## config.mk

```make
export PLATFORM = asap7
export DESIGN_NAME = fetch_ifid_stage_flat
export DESIGN_NICKNAME = d
export VERILOG_FILES = /design/src/rtl/fetch_ifid_stage_if.sv /design/src/rtl/fetch_ifid_stage.sv /design/src/flat_wrapper.sv
export SDC_FILE = /design/constraint.sdc
export NUM_CORES = 1
export LEC_CHECK = 0
export BUFFER_PORTS_ARGS = -buffer_cell BUFx4_ASAP7_75t_R
export CAP_MARGIN = 20
export CORE_MARGIN = 2.5
export CORE_UTILIZATION = 57
export CORNER = WC
export DETAILED_ROUTE_END_ITERATION = 6
export PLACE_DENSITY_LB_ADDON = 0.15
export SLEW_MARGIN = 20
export SYNTH_ARGS = -nofsm -noshare
export SYNTH_HDL_FRONTEND = slang
export SYNTH_SLANG_ARGS = --single-unit
export TNS_END_PERCENT = 50
```

## constraint.sdc

```tcl
# times in ps, capacitances in fF
create_clock -name clk -period 605 [get_ports clk]
set_input_delay 121 -clock clk [delete_from_list [all_inputs] [get_ports clk]]
set_output_delay 121 -clock clk [all_outputs]
set_load 0.5 [all_outputs]
```

## src/rtl/fetch_ifid_stage_if.sv

```systemverilog
// Bundle between the fetch stage, instruction memory, hazard detector and decode.
// master = fetch stage side, slave = everything around it.
interface fetch_ifid_stage_if;
  logic        PCWrite;
  logic        IF_IDWrite;
  logic        Branch_taken;
  logic [31:0] Branch_target;
  logic        imem_req;
  logic [31:0] imem_addr;
  logic [31:0] imem_rdata;
  logic        imem_ack;
  logic [31:0] IF_ID_Instr;
  logic [31:0] IF_ID_PC4;
  logic        IF_ID_Valid;
  logic [4:0]  IF_ID_Rs;
  logic [4:0]  IF_ID_Rt;

  modport master (
    input  PCWrite, IF_IDWrite, Branch_taken, Branch_target, imem_rdata, imem_ack,
    output imem_req, imem_addr, IF_ID_Instr, IF_ID_PC4, IF_ID_Valid, IF_ID_Rs, IF_ID_Rt
  );

  modport slave (
    output PCWrite, IF_IDWrite, Branch_taken, Branch_target, imem_rdata, imem_ack,
    input  imem_req, imem_addr, IF_ID_Instr, IF_ID_PC4, IF_ID_Valid, IF_ID_Rs, IF_ID_Rt
  );
endinterface

```

## src/rtl/fetch_ifid_stage.sv

```systemverilog
// Instruction fetch with req/ack memory handshake and IF/ID register.
// HOLD parks a word fetched during a stall; DRAIN retires a request made stale by a redirect.
module fetch_ifid_stage #(
  parameter logic [31:0] RESET_PC  = 32'h0000_0000,
  parameter logic [31:0] NOP_INSTR = 32'h0000_0000
) (
  input logic clk,
  input logic reset,
  fetch_ifid_stage_if.master bus
);
  typedef enum logic [1:0] {S_REQ, S_HOLD, S_DRAIN} state_t;

  state_t      r_state;
  logic [31:0] r_pc, r_instr, r_pc4, r_hold_instr, r_hold_pc4, r_redir;
  logic        r_valid;
  logic [31:0] w_target, w_pc4;
  logic        w_go;

  assign w_target = bus.Branch_target & ~32'h3;
  assign w_pc4    = r_pc + 32'd4;
  assign w_go     = bus.PCWrite & bus.IF_IDWrite;

  assign bus.imem_req    = (r_state != S_HOLD) & ~reset;
  assign bus.imem_addr   = r_pc;
  assign bus.IF_ID_Instr = r_instr;
  assign bus.IF_ID_PC4   = r_pc4;
  assign bus.IF_ID_Valid = r_valid;
  assign bus.IF_ID_Rs    = r_instr[25:21];
  assign bus.IF_ID_Rt    = r_instr[20:16];

  always_ff @(posedge clk) begin
    if (reset) begin
      r_state      <= S_REQ;
      r_pc         <= RESET_PC;
      r_instr      <= NOP_INSTR;
      r_pc4        <= 32'h0;
      r_valid      <= 1'b0;
      r_hold_instr <= 32'h0;
      r_hold_pc4   <= 32'h0;
      r_redir      <= 32'h0;
    end else begin
      case (r_state)
        S_REQ: begin
          if (bus.Branch_taken) begin
            r_instr <= NOP_INSTR;
            r_valid <= 1'b0;
            if (bus.imem_ack) begin
              r_pc <= w_target;
            end else begin
              // request already on the bus must finish before redirecting
              r_redir <= w_target;
              r_state <= S_DRAIN;
            end
          end else if (bus.imem_ack) begin
            if (w_go) begin
              r_instr <= bus.imem_rdata;
              r_pc4   <= w_pc4;
              r_valid <= 1'b1;
              r_pc    <= w_pc4;
            end else begin
              r_hold_instr <= bus.imem_rdata;
              r_hold_pc4   <= w_pc4;
              r_state      <= S_HOLD;
            end
          end else if (bus.IF_IDWrite) begin
            r_instr <= NOP_INSTR;
            r_valid <= 1'b0;
          end
        end
        S_HOLD: begin
          if (bus.Branch_taken) begin
            r_pc    <= w_target;
            r_instr <= NOP_INSTR;
            r_valid <= 1'b0;
            r_state <= S_REQ;
          end else if (w_go) begin
            r_instr <= r_hold_instr;
            r_pc4   <= r_hold_pc4;
            r_valid <= 1'b1;
            r_pc    <= w_pc4;
            r_state <= S_REQ;
          end
        end
        S_DRAIN: begin
          r_instr <= NOP_INSTR;
          r_valid <= 1'b0;
          if (bus.imem_ack) begin
            r_pc    <= bus.Branch_taken ? w_target : r_redir;
            r_state <= S_REQ;
          end else if (bus.Branch_taken) begin
            r_redir <= w_target;
          end
        end
        default: r_state <= S_REQ;
      endcase
    end
  end
endmodule
```

## src/flat_wrapper.sv

```systemverilog
// flat-port wrapper written by rule: the top's interface ports become plain ports
module fetch_ifid_stage_flat 
#(
  parameter logic [31:0] RESET_PC  = 32'h0000_0000,
  parameter logic [31:0] NOP_INSTR = 32'h0000_0000
)
  (clk, reset, bus_PCWrite, bus_IF_IDWrite, bus_Branch_taken, bus_Branch_target, bus_imem_rdata, bus_imem_ack, bus_imem_req, bus_imem_addr, bus_IF_ID_Instr, bus_IF_ID_PC4, bus_IF_ID_Valid, bus_IF_ID_Rs, bus_IF_ID_Rt);
  fetch_ifid_stage_if bus_i ();
  input logic clk;
  input logic reset;
  input wire logic [$bits(bus_i.PCWrite)-1:0] bus_PCWrite;
  input wire logic [$bits(bus_i.IF_IDWrite)-1:0] bus_IF_IDWrite;
  input wire logic [$bits(bus_i.Branch_taken)-1:0] bus_Branch_taken;
  input wire logic [$bits(bus_i.Branch_target)-1:0] bus_Branch_target;
  input wire logic [$bits(bus_i.imem_rdata)-1:0] bus_imem_rdata;
  input wire logic [$bits(bus_i.imem_ack)-1:0] bus_imem_ack;
  output wire logic [$bits(bus_i.imem_req)-1:0] bus_imem_req;
  output wire logic [$bits(bus_i.imem_addr)-1:0] bus_imem_addr;
  output wire logic [$bits(bus_i.IF_ID_Instr)-1:0] bus_IF_ID_Instr;
  output wire logic [$bits(bus_i.IF_ID_PC4)-1:0] bus_IF_ID_PC4;
  output wire logic [$bits(bus_i.IF_ID_Valid)-1:0] bus_IF_ID_Valid;
  output wire logic [$bits(bus_i.IF_ID_Rs)-1:0] bus_IF_ID_Rs;
  output wire logic [$bits(bus_i.IF_ID_Rt)-1:0] bus_IF_ID_Rt;
  assign bus_i.PCWrite = bus_PCWrite;
  assign bus_i.IF_IDWrite = bus_IF_IDWrite;
  assign bus_i.Branch_taken = bus_Branch_taken;
  assign bus_i.Branch_target = bus_Branch_target;
  assign bus_i.imem_rdata = bus_imem_rdata;
  assign bus_i.imem_ack = bus_imem_ack;
  assign bus_imem_req = bus_i.imem_req;
  assign bus_imem_addr = bus_i.imem_addr;
  assign bus_IF_ID_Instr = bus_i.IF_ID_Instr;
  assign bus_IF_ID_PC4 = bus_i.IF_ID_PC4;
  assign bus_IF_ID_Valid = bus_i.IF_ID_Valid;
  assign bus_IF_ID_Rs = bus_i.IF_ID_Rs;
  assign bus_IF_ID_Rt = bus_i.IF_ID_Rt;
  fetch_ifid_stage #(.RESET_PC(RESET_PC), .NOP_INSTR(NOP_INSTR)) u_core (.clk(clk), .reset(reset), .bus(bus_i));
endmodule
```

==> flow_metrics.env, run 1 <==
export IMPL_outcome="completed"
export IMPL_preCtsSetupSlack_ps=67.7
export IMPL_synth_comb_area_leader="compound AO/OA/AOI/OAI gates"
export IMPL_timing_critical_path_slowest_stage_cell="DFFHQNx1_ASAP7_75t_R"
export IMPL_fp_dieArea_um2=451
export IMPL_num_antenna_cells=0
export IMPL_detailed_place_hpwl_um=2450
export IMPL_synthSimpleGateAreaFrac_pct=15.5
export IMPL_r2r_slack_ps=67
export IMPL_max_slew_margin_pct=33.7
export IMPL_ctsHtreeMaxLevel=4
export IMPL_final_setup_violating_endpoints=0
export IMPL_critical_path_max_stage_delay_ps=82
export IMPL_synth_seq_area_share_pct=37.8
export IMPL_ios=178
export IMPL_port_buffers=175
export IMPL_synth_top_area_share_pct=37.8
export IMPL_mean_syn_cell_area_um2=0.124
export IMPL_cts_made_buffers=17
export IMPL_drv_max_cap_violation_count=0
export IMPL_fp_coreArea_um2=257
export IMPL_min_setup_slack_post_route_ps=39.9
export IMPL_postCtsSetupRepairBufs=0
export IMPL_critPathRequiredTime_ps=484
export IMPL_origin_of_the_critical_flop_to_flop_path="u_core.bus.imem_addr[3]$_SDFFE_PP0P_"
export IMPL_regToRegEndpoint="u_core.bus.IF_ID_PC4[23]$_SDFFE_PP0P_"
export IMPL_cellPowerDensity_mw_per_mm2=4440
export IMPL_synthAdderAreaFrac_pct=0
export IMPL_ff2ff_path_depth=5
export IMPL_synth_seq_cells=195
export IMPL_area_growth_synth_to_final_pct=9.93
export IMPL_worst_margin_slew_ps=212
export IMPL_layout_min_cycle_time_ps=565
export IMPL_die_width_um=21.2
export IMPL_detailroute_via_count=10500
export IMPL_detail_route_drc_violations=0
export IMPL_finalWirelength_um=3380
export IMPL_synth_compound_area_share_pct=28.7
export IMPL_place_gp_congestion=0.567
export IMPL_timing_critical_path_cells="BUFx2 -> NAND2x1 -> BUFx5 -> AND2x2 -> BUFx4"
export IMPL_clock_skew_ps=10.3
export IMPL_die_height_um=21.2
export IMPL_synthesized_netlist_cell_count=1211
export IMPL_finalCritPeriodShare_pct=93.4
export IMPL_synth_ff_type="DFFHQNx1_ASAP7_75t_R"
export IMPL_setup_worst_path_end_class="primary output"
export IMPL_timing_critical_path_fanout_max=16
export IMPL_power_leakage_nw=2170
export IMPL_clock_sink_count=195
export IMPL_detail_route_antenna_nets=0
export IMPL_synth_area_leaders="DFFHQNx1_ASAP7_75t_R, OA211x2_ASAP7_75t_R, BUFx2_ASAP7_75t_R, INVx1_ASAP7_75t_R, NAND2x1_ASAP7_75t_R"
export IMPL_clkTransAtPathRegs_ps=31
export IMPL_overflow_after_grt=0
export IMPL_synth_cell_type_count=33
export IMPL_hold_path_startpoint="bus_imem_rdata[28]"
export IMPL_setup_worst_path_start_class="flip-flop"
export IMPL_setup_tns_final_ps=0
export IMPL_initial_core_utilization_pct=58.4
export IMPL_fin_nets=1280
export IMPL_placed_area_um2=158
export IMPL_total_standard_cell_area_after_synthesis_um2=150
export IMPL_drt_iter0_drc=368
export IMPL_yosys_area_share_xor_xnor_pct=2.03
export IMPL_critPathArrivalTime_ps=444
export IMPL_cts_max_path_buffers=2
export IMPL_tritoncts="done"
export IMPL_whs_endpoint="u_core.r_hold_instr[28]$_SDFFE_PP0P_"
export IMPL_routedWlPerCell_um=2.52
export IMPL_first_global_vias=9181
export IMPL_post_route_cells_drive_above_1_share_pct=44.3
export IMPL_synth_async_sr_flop_share_pct=0
export IMPL_clockRootBuffer="BUFx4_ASAP7_75t_R"
export IMPL_clkLatencyLatePin_ps=128
export IMPL_post_synth_top_area_cell="DFFHQNx1_ASAP7_75t_R"
export IMPL_ir_worst_vdd_mv=1.94
export IMPL_critPathKind="reg -> out"
export IMPL_detail_route_first_pass_iterations=5
export IMPL_slew_viol_final=0
export IMPL_syn_nets=1281
export IMPL_finalInstanceArea_um2=165
export IMPL_timing_hold_worst_path_depth=2
export IMPL_grt_max_degree=63
export IMPL_synth_warning_count=1
export IMPL_floorplan_rows=59
export IMPL_post_drt_via_cell_ratio=7.82
export IMPL_grt_setup_unrepaired="false"
export IMPL_grt_total_usage_pct=8.69
export IMPL_grt_first_pass_wirelength_um=5110
export IMPL_finalHoldViolations=0
export IMPL_max_freq_mhz=1770
export IMPL_min_delay_path_class="in -> reg"
export IMPL_synth_common_cells="BUFx2_ASAP7_75t_R, DFFHQNx1_ASAP7_75t_R, INVx1_ASAP7_75t_R, OA211x2_ASAP7_75t_R, NAND2x1_ASAP7_75t_R"
export IMPL_synth_most_common_cell="BUFx2_ASAP7_75t_R"
cell families (layout without fill, tap and decap cells):
| group | after synthesis | after routing |
|---|---|---|
| buffers and inverters | 393 | 404 |
| xor gates and xnor gates | 19 | 19 |
| and+or+nand+nor | 259 | 259 |
| AOI/OAI and AO/OA | 345 | 345 |
| DFF | 195 | 195 |
per-stage QoR:
stage          utilization [%]  hold slack, ps  instances  total power [mW]
5_1_grt                   64.2            43.3       1340             0.752
3_3_place_gp              61.4            85.7       1309             0.483
2_1_floorplan                -            82.1       1211             0.456
3_5_place_dp              61.4            85.8       1309             0.485
6_report                  64.2            50.8       1340             0.733
4_1_cts                   64.2            48.9       1340             0.736
metal layers:
layer	GRT usage [%]	up-vias	wire length [um]
M3	14.8	675	1440
M6	0	0	0
M2	20.7	5633	1340
M1	-	4039	-
M4	4.20	128	420
M7	0	-	0
M5	3.28	0	178
sequential cells by signal, summed over array words and instances (netlist names):
signal                  flops
u_core.r_state              2
u_core.r_redir             32
u_core.r_hold_pc4          32
u_core.bus.imem_addr       32
u_core.bus.IF_ID_Instr     32
u_core.bus.IF_ID_PC4       32
u_core.r_hold_instr        32
u_core.bus.IF_ID_Valid      1
critical path, delay by kind of cell (launching register included):
family,cells,cell delay [ps]
buf+inv,3,149
flops,1,82
simple gates,2,81
final cells by class:
class,count,area (um2)
fillers,1397,92.1
flip-flops and latches,195,56.9
repair buffers,211,21.2
clock buffers,20,4.45
inverters,162,7.14
clock inverters,11,2.74
well taps,118,3.44
multi-input cells,623,69.3
worst max path at each step:
stage,from,endpoint,slack [ps],cells past startpoint
after detailed placement,bus_Branch_taken,u_core.bus.IF_ID_PC4[12]$_SDFFE_PP0P_,68,6
after floorplan,bus_Branch_taken,u_core.r_hold_pc4[22]$_SDFFE_PP0P_,97,7
final,u_core.r_state[1]$_SDFFE_PP0P_,bus_imem_req,40,5
after global placement,bus_Branch_taken,u_core.bus.IF_ID_PC4[2]$_SDFFE_PP0P_,71,6
after CTS,u_core.r_state[0]$_SDFFE_PP0P_,bus_imem_req,17,5
after global routing,u_core.r_state[1]$_SDFFE_PP0P_,bus_imem_req,18,5
where the power goes:
| part | internal, mW | leakage, nW | switching (mW) |
|---|---|---|---|
| sequential | 0.326 | 522 | 0.0120 |
| clock | 0.135 | 119 | 0.125 |
| combinational | 0.0740 | 1530 | 0.0591 |
cell usage in the layout (no fill, tap or decap), types with 8 or more instances in the layout:
cell	count
DFFHQNx1_ASAP7_75t_R	195
BUFx4_ASAP7_75t_R	176
INVx1_ASAP7_75t_R	160
OA211x2_ASAP7_75t_R	156
NAND2x1_ASAP7_75t_R	79
OR2x2_ASAP7_75t_R	49
OR3x1_ASAP7_75t_R	46
OA21x2_ASAP7_75t_R	41
AO221x1_ASAP7_75t_R	38
AO21x1_ASAP7_75t_R	28
NOR2x1_ASAP7_75t_R	23
BUFx2_ASAP7_75t_R	21
OR4x1_ASAP7_75t_R	20
AOI21x1_ASAP7_75t_R	19
XNOR2x2_ASAP7_75t_R	18
AND2x2_ASAP7_75t_R	17
BUFx10_ASAP7_75t_R	17
AND3x1_ASAP7_75t_R	14
AOI211x1_ASAP7_75t_R	13
AOI221x1_ASAP7_75t_R	13
OAI21x1_ASAP7_75t_R	12
OA222x2_ASAP7_75t_R	8
repair_timing:
action,4_1_cts,5_1_grt
endpoints found under the setup margin,0,1
hold buffers,0,0
resized for setup,0,1
Power figures use the tool's default switching activity.
==> run 2: changes to the inputs <==
- ABC_AREA: unset -> 1
- clock period: 605 -> 520 ps (I/O delays scaled with it)
==> run 2 against run 1 <==
Against the previous run:
- power rose by 19%
- first-iteration DRC count shrank 48%
- synthesized cell count fell by 3.1%
- sequential share of layout area shrank 1.5 points
- largest cell class unchanged
- clock power is 17% higher
- area after synthesis is 1.1% lower
- worst hold slack worse by 30 ps
- worst setup slack got worse by 6.1 ps
- combinational power increased by 29%
- critical endpoint unchanged
- via count fell by 1.1%
- die area down 0.87%
==> flow_metrics.env, run 2 <==
export IMPL_outcome="completed"
export IMPL_clock_sink_count=195
export IMPL_min_setup_slack_post_route_ps=33.8
export IMPL_r2r_slack_ps=60
export IMPL_tritoncts="done"
export IMPL_clockRootBuffer="BUFx4_ASAP7_75t_R"
export IMPL_placed_area_um2=165
export IMPL_regToRegEndpoint="u_core.bus.IF_ID_PC4[30]$_SDFFE_PP0P_"
export IMPL_timing_critical_path_fanout_max=6
export IMPL_synthAdderAreaFrac_pct=0
export IMPL_timing_critical_path_cells="INVx2 -> NOR2x2 -> NOR2x1 -> BUFx4"
export IMPL_synth_async_sr_flop_share_pct=0
export IMPL_detailed_place_hpwl_um=2460
export IMPL_synth_seq_area_share_pct=38.3
export IMPL_cts_made_buffers=17
export IMPL_synth_top_area_share_pct=38.3
export IMPL_first_global_vias=9392
export IMPL_max_slew_margin_pct=27.1
export IMPL_drv_max_cap_violation_count=0
export IMPL_grt_first_pass_wirelength_um=5060
export IMPL_cts_max_path_buffers=2
export IMPL_synth_most_common_cell="OA21x2_ASAP7_75t_R"
export IMPL_final_core_util_pct=67.5
export IMPL_detail_route_drc_violations=0
export IMPL_routedWlPerCell_um=2.28
export IMPL_synth_area_leaders="DFFHQNx1_ASAP7_75t_R, OA21x2_ASAP7_75t_R, AOI21x1_ASAP7_75t_R, INVx1_ASAP7_75t_R, NAND2x1_ASAP7_75t_R"
export IMPL_timing_critical_path_slowest_stage_cell="DFFHQNx1_ASAP7_75t_R"
export IMPL_total_standard_cell_area_after_synthesis_um2=149
export IMPL_worst_margin_slew_ps=233
export IMPL_initial_core_utilization_pct=57.9
export IMPL_finalWirelength_um=3270
export IMPL_yosys_area_share_xor_xnor_pct=1.94
export IMPL_ff2ff_path_depth=6
export IMPL_area_growth_synth_to_final_pct=16.4
export IMPL_critical_path_max_stage_delay_ps=108
export IMPL_grt_total_usage_pct=8.66
export IMPL_place_gp_congestion=0.556
export IMPL_fp_dieArea_um2=447
export IMPL_ir_worst_vdd_mv=2.37
export IMPL_timing_critical_path_max_delay_family="flip-flops"
export IMPL_synth_ff_type="DFFHQNx1_ASAP7_75t_R"
export IMPL_synth_seq_cells=195
export IMPL_placed_cell_count=1400
export IMPL_post_route_cells_drive_above_1_share_pct=38.9
export IMPL_detail_route_antenna_nets=0
export IMPL_cp_num_buf_inv=2
export IMPL_post_cts_hold_buffer_count=0
export IMPL_finalCritPeriodShare_pct=93.5
export IMPL_cellPowerDensity_mw_per_mm2=5060
export IMPL_drt_iter0_drc=190
export IMPL_min_delay_path_class="in -> reg"
export IMPL_overflow_after_grt=0
export IMPL_fin_nets=1372
export IMPL_die_height_um=21.1
export IMPL_synthesized_netlist_cell_count=1173
export IMPL_synth_comb_area_leader="compound AO/OA/AOI/OAI gates"
export IMPL_ctsHtreeMaxLevel=4
export IMPL_slew_viol_final=0
export IMPL_clkTransAtPathRegs_ps=30
export IMPL_final_setup_violating_endpoints=0
export IMPL_stdcell_count=1432
export IMPL_layout_commonest_cell="OA21x2_ASAP7_75t_R"
export IMPL_mean_syn_cell_area_um2=0.127
export IMPL_die_width_um=21.1
export IMPL_detailroute_via_count=10400
export IMPL_setup_worst_path_start="u_core.r_state[1]$_SDFFE_PP0P_"
export IMPL_layout_min_cycle_time_ps=486
export IMPL_post_layout_total_power_mw=0.875
export IMPL_synth_common_cells="OA21x2_ASAP7_75t_R, DFFHQNx1_ASAP7_75t_R, INVx1_ASAP7_75t_R, AOI21x1_ASAP7_75t_R, BUFx2_ASAP7_75t_R"
export IMPL_preCtsSetupSlack_ps=35.4
export IMPL_origin_of_the_critical_flop_to_flop_path="u_core.r_state[0]$_SDFFE_PP0P_"
export IMPL_power_leakage_nw=2300
export IMPL_finalHoldViolations=0
export IMPL_max_freq_mhz=2060
export IMPL_detail_route_first_pass_iterations=4
export IMPL_critPathKind="reg -> out"
export IMPL_setup_worst_path_start_class="flip-flop"
export IMPL_clkLatencyLatePin_ps=126
export IMPL_critPathRequiredTime_ps=416
export IMPL_worst_hold_slack_ps=20.5
export IMPL_synth_cell_type_count=33
export IMPL_post_drt_via_cell_ratio=7.24
export IMPL_port_buffers=175
export IMPL_num_antenna_cells=0
export IMPL_critPathArrivalTime_ps=382
export IMPL_clock_skew_ps=9.58
export IMPL_synthSimpleGateAreaFrac_pct=12.2
export IMPL_setup_worst_path_end_class="primary output"
export IMPL_ios=178
export IMPL_floorplan_rows=59
export IMPL_critical_path_cell_count=4
export IMPL_fp_coreArea_um2=256
export IMPL_grt_max_degree=66
export IMPL_syn_nets=1243
export IMPL_capture_point_of_the_worst_path="bus_imem_req"
export IMPL_highest_count_cells_in_the_layout_ignoring_fill_and_taps="OA21x2_ASAP7_75t_R, DFFHQNx1_ASAP7_75t_R, INVx1_ASAP7_75t_R, BUFx4_ASAP7_75t_R, AOI21x1_ASAP7_75t_R"
export IMPL_grt_setup_unrepaired="false"
export IMPL_setup_tns_final_ps=0
export IMPL_finalInstanceArea_um2=173
export IMPL_post_synth_top_area_cell="DFFHQNx1_ASAP7_75t_R"
export IMPL_synth_compound_area_share_pct=36.5
export IMPL_synth_warning_count=1
==> run 2: changes by cell type after synthesis, moves of 37 or more <==
cell,previous run,this run
BUFx2_ASAP7_75t_R,228,81
OR3x1_ASAP7_75t_R,46,4
OR2x2_ASAP7_75t_R,49,0
AOI21x1_ASAP7_75t_R,19,91
OA211x2_ASAP7_75t_R,156,10
OA21x2_ASAP7_75t_R,41,202
OAI21x1_ASAP7_75t_R,12,49
==> run 2: repair_timing <==
action,4_1_cts,5_1_grt
setup buffers,0,1
gates resized for setup,0,1
endpoints found under the setup margin,0,1
==> run 2: area by class of cell <==
type | instances | area, um2
fillers | 1412 | 83.4
multi-input cells | 687 | 75.3
inverters | 190 | 8.51
flip-flops and latches | 195 | 56.9
repair buffers | 211 | 21.5
clock inverters | 10 | 2.55
well taps | 118 | 3.44
clock buffers | 21 | 4.75
==> run 2: worst min-delay path by stage <==
stage	cells after the start	to	from
2_1_floorplan	1	u_core.bus.IF_ID_PC4[14]$_SDFFE_PP0P_	u_core.bus.IF_ID_PC4[14]$_SDFFE_PP0P_
3_3_place_gp	1	u_core.bus.IF_ID_PC4[16]$_SDFFE_PP0P_	u_core.bus.IF_ID_PC4[16]$_SDFFE_PP0P_
3_5_place_dp	1	u_core.bus.IF_ID_PC4[16]$_SDFFE_PP0P_	u_core.bus.IF_ID_PC4[16]$_SDFFE_PP0P_
4_1_cts	3	u_core.bus.IF_ID_Instr[22]$_SDFFE_PP0P_	bus_imem_rdata[22]
5_1_grt	3	u_core.bus.IF_ID_Instr[25]$_SDFFE_PP0P_	bus_imem_rdata[25]
6_report	3	u_core.bus.IF_ID_Instr[22]$_SDFFE_PP0P_	bus_imem_rdata[22]
==> run 2: tightest hold or removal path: stages <==
cell and delay [ps]:
BUFx4_ASAP7_75t_R 35, AOI22x1_ASAP7_75t_R 17, AOI21x1_ASAP7_75t_R 13
==> run 2: kinds of logic after synthesis <==
logic type,count (synthesis)
XOR/XNOR,18
flip-flops,195
AND/OR/NAND/NOR,192
AO/OA/AOI/OAI,477
buffers and inverters,291
==> run 2: report_power, final <==
part | internal (mW) | switching (mW)
clock | 0.164 | 0.140
combinational | 0.0854 | 0.0874
sequential | 0.383 | 0.0128
==> run 2: routing by layer <==
layer	part of all wire [%]	routed length [um]	global-route usage, %
M2	41	1330	20.4
M3	43	1410	15.1
M4	11	353	3.92
M5	5.4	176	3.18
M6	0	0	0
M7	0	0	0
==> run 3: changes to the inputs <==
- MAX_ROUTING_LAYER: unset -> M5
==> run 3 against run 2 <==
Against the previous run:
- worst hold slack lost 0.84 ps
- sequential power is essentially flat
- sequential share of layout area grew 0.056 points
- non-clock buffer count is the same
- critical path type unchanged
==> flow_metrics.env, run 3 (synthesis gave the netlist of run 2 again) <==
export IMPL_outcome="completed"
export IMPL_power_leakage_nw=2290
export IMPL_critical_path_max_stage_delay_ps=103
export IMPL_finalCritPeriodShare_pct=94.5
export IMPL_place_gp_congestion=0.614
export IMPL_fin_nets=1372
export IMPL_ios=178
export IMPL_setup_tns_final_ps=0
export IMPL_worst_hold_slack_ps=19.7
export IMPL_post_cts_hold_buffer_count=0
export IMPL_slew_viol_final=0
export IMPL_final_seq_area_um2=56.9
export IMPL_cts_resized_gates=0
export IMPL_cp_num_buf_inv=2
export IMPL_grt_first_pass_wirelength_um=5080
export IMPL_post_route_cells_drive_above_1_share_pct=38.9
export IMPL_detailroute_via_count=10400
export IMPL_cts_max_path_buffers=2
export IMPL_port_buffers=175
export IMPL_timing_critical_path_max_delay_family="flip-flops"
export IMPL_placed_area_um2=165
export IMPL_cellPowerDensity_mw_per_mm2=5070
export IMPL_min_delay_path_class="in -> reg"
export IMPL_fp_coreArea_um2=256
export IMPL_postCtsSetupRepairBufs=0
export IMPL_ctsHtreeMaxLevel=4
export IMPL_drt_iter0_drc=246
export IMPL_ff2ff_path_depth=9
export IMPL_detail_route_antenna_nets=0
export IMPL_clkLatencyLatePin_ps=127
export IMPL_floorplan_rows=59
export IMPL_die_width_um=21.1
export IMPL_critPathArrivalTime_ps=388
export IMPL_critical_path_cell_count=4
export IMPL_crit_path_frequent_cell="NOR2x1_ASAP7_75t_R"
export IMPL_ir_worst_vdd_mv=2.57
export IMPL_first_global_vias=9307
export IMPL_die_height_um=21.1
export IMPL_fill_cells=1404
export IMPL_clockRootBuffer="BUFx4_ASAP7_75t_R"
export IMPL_finalInstanceArea_um2=173
export IMPL_layout_min_cycle_time_ps=492
export IMPL_detail_route_drc_violations=0
export IMPL_layout_commonest_cell="OA21x2_ASAP7_75t_R"
export IMPL_setup_worst_path_end_class="primary output"
export IMPL_area_growth_synth_to_final_pct=16.2
export IMPL_detail_route_first_pass_iterations=4
export IMPL_fp_dieArea_um2=447
export IMPL_grt_total_usage_pct=11.3
export IMPL_num_antenna_cells=0
export IMPL_max_slew_margin_pct=27.8
export IMPL_setup_worst_path_start_class="flip-flop"
export IMPL_grt_setup_unrepaired="false"
export IMPL_finalHoldViolations=0
export IMPL_multi_input_area_um2=75.2
export IMPL_initial_core_utilization_pct=57.9
export IMPL_final_setup_violating_endpoints=0
export IMPL_clock_skew_ps=9.63
export IMPL_critPathKind="reg -> out"
export IMPL_critPathRequiredTime_ps=416
export IMPL_cts_made_buffers=17
export IMPL_post_drt_via_cell_ratio=7.24
export IMPL_max_freq_mhz=2030
export IMPL_routedWlPerCell_um=2.28
export IMPL_drv_max_cap_violation_count=0
export IMPL_grt_max_degree=66
export IMPL_timing_critical_path_cells="INVx2 -> NOR2x1 -> NOR2x1 -> BUFx4"
export IMPL_overflow_after_grt=0
export IMPL_highest_count_cells_in_the_layout_ignoring_fill_and_taps="OA21x2_ASAP7_75t_R, DFFHQNx1_ASAP7_75t_R, INVx1_ASAP7_75t_R, BUFx4_ASAP7_75t_R, AOI21x1_ASAP7_75t_R"
export IMPL_clock_sink_count=195
export IMPL_detailed_place_hpwl_um=2460
export IMPL_clkTransAtPathRegs_ps=31
export IMPL_timing_critical_path_fanout_max=5
export IMPL_timing_hold_worst_path_depth=3
export IMPL_timing_critical_path_slowest_stage_cell="DFFHQNx1_ASAP7_75t_R"
export IMPL_worst_margin_slew_ps=231
export IMPL_tritoncts="done"
export IMPL_finalWirelength_um=3270
-- run 3: final cells by class --
| type | count | area share (%) |
|---|---|---|
| clock buffer | 21 | 2.62 |
| clock inverter | 11 | 1.49 |
| multi-input combinational | 687 | 43.6 |
| tap | 118 | 1.99 |
| timing repair buffer | 211 | 12.4 |
| inverter | 190 | 4.93 |
| sequential | 195 | 32.9 |
-- run 3: through the flow --
| step | std cells | utilization [%] | power, mW | setup WS [ps] |
|---|---|---|---|---|
| after detailed placement | 1400 | 64.5 | 0.584 | 34.7 |
| after global placement | 1400 | 64.5 | 0.582 | 37.5 |
| final | 1433 | 67.3 | 0.876 | 28.3 |
| after global routing | 1433 | 67.3 | 0.900 | 10.5 |
| after floorplan | 1173 | - | 0.534 | 92.4 |
| after CTS | 1432 | 67.3 | 0.880 | 7.60 |
-- run 3: path summary, 6_finish.rpt --
path | from | to | slack, ps
setup / recovery | u_core.r_state[1]$_SDFFE_PP0P_ | bus_imem_req | 28
hold / removal | bus_imem_rdata[25] | u_core.bus.IF_ID_Instr[25]$_SDFFE_PP0P_ | 20
setup reg to reg | u_core.r_state[0]$_SDFFE_PP0P_ | u_core.bus.imem_addr[25]$_SDFFE_PP0P_ | 57
hold reg to reg | u_core.bus.IF_ID_PC4[15]$_SDFFE_PP0P_ | u_core.bus.IF_ID_PC4[15]$_SDFFE_PP0P_ | 87
-- run 3: where the power goes --
| group | leakage (nW) | internal [mW] | switching [mW] | total [mW] |
|---|---|---|---|---|
| combinational | 1650 | 0.0854 | 0.0875 | 0.174 |
| sequential | 524 | 0.383 | 0.0128 | 0.396 |
| clock | 122 | 0.159 | 0.146 | 0.305 |
-- run 3: worst min-delay path, stage by stage --
cell and delay, ps:
BUFx4_ASAP7_75t_R 35, AOI22x1_ASAP7_75t_R 18, AOI21x1_ASAP7_75t_R 14
-- run 3: routing by layer --
metal  vias up  routed length (um)  GRT usage (%)
M1        4114                   -              -
M2        5637                1340           20.7
M3         513                1410           15.2
M4         111                 368           3.97
M5           0                 148           2.80
M6           0                   0              -
M7           -                   0              -
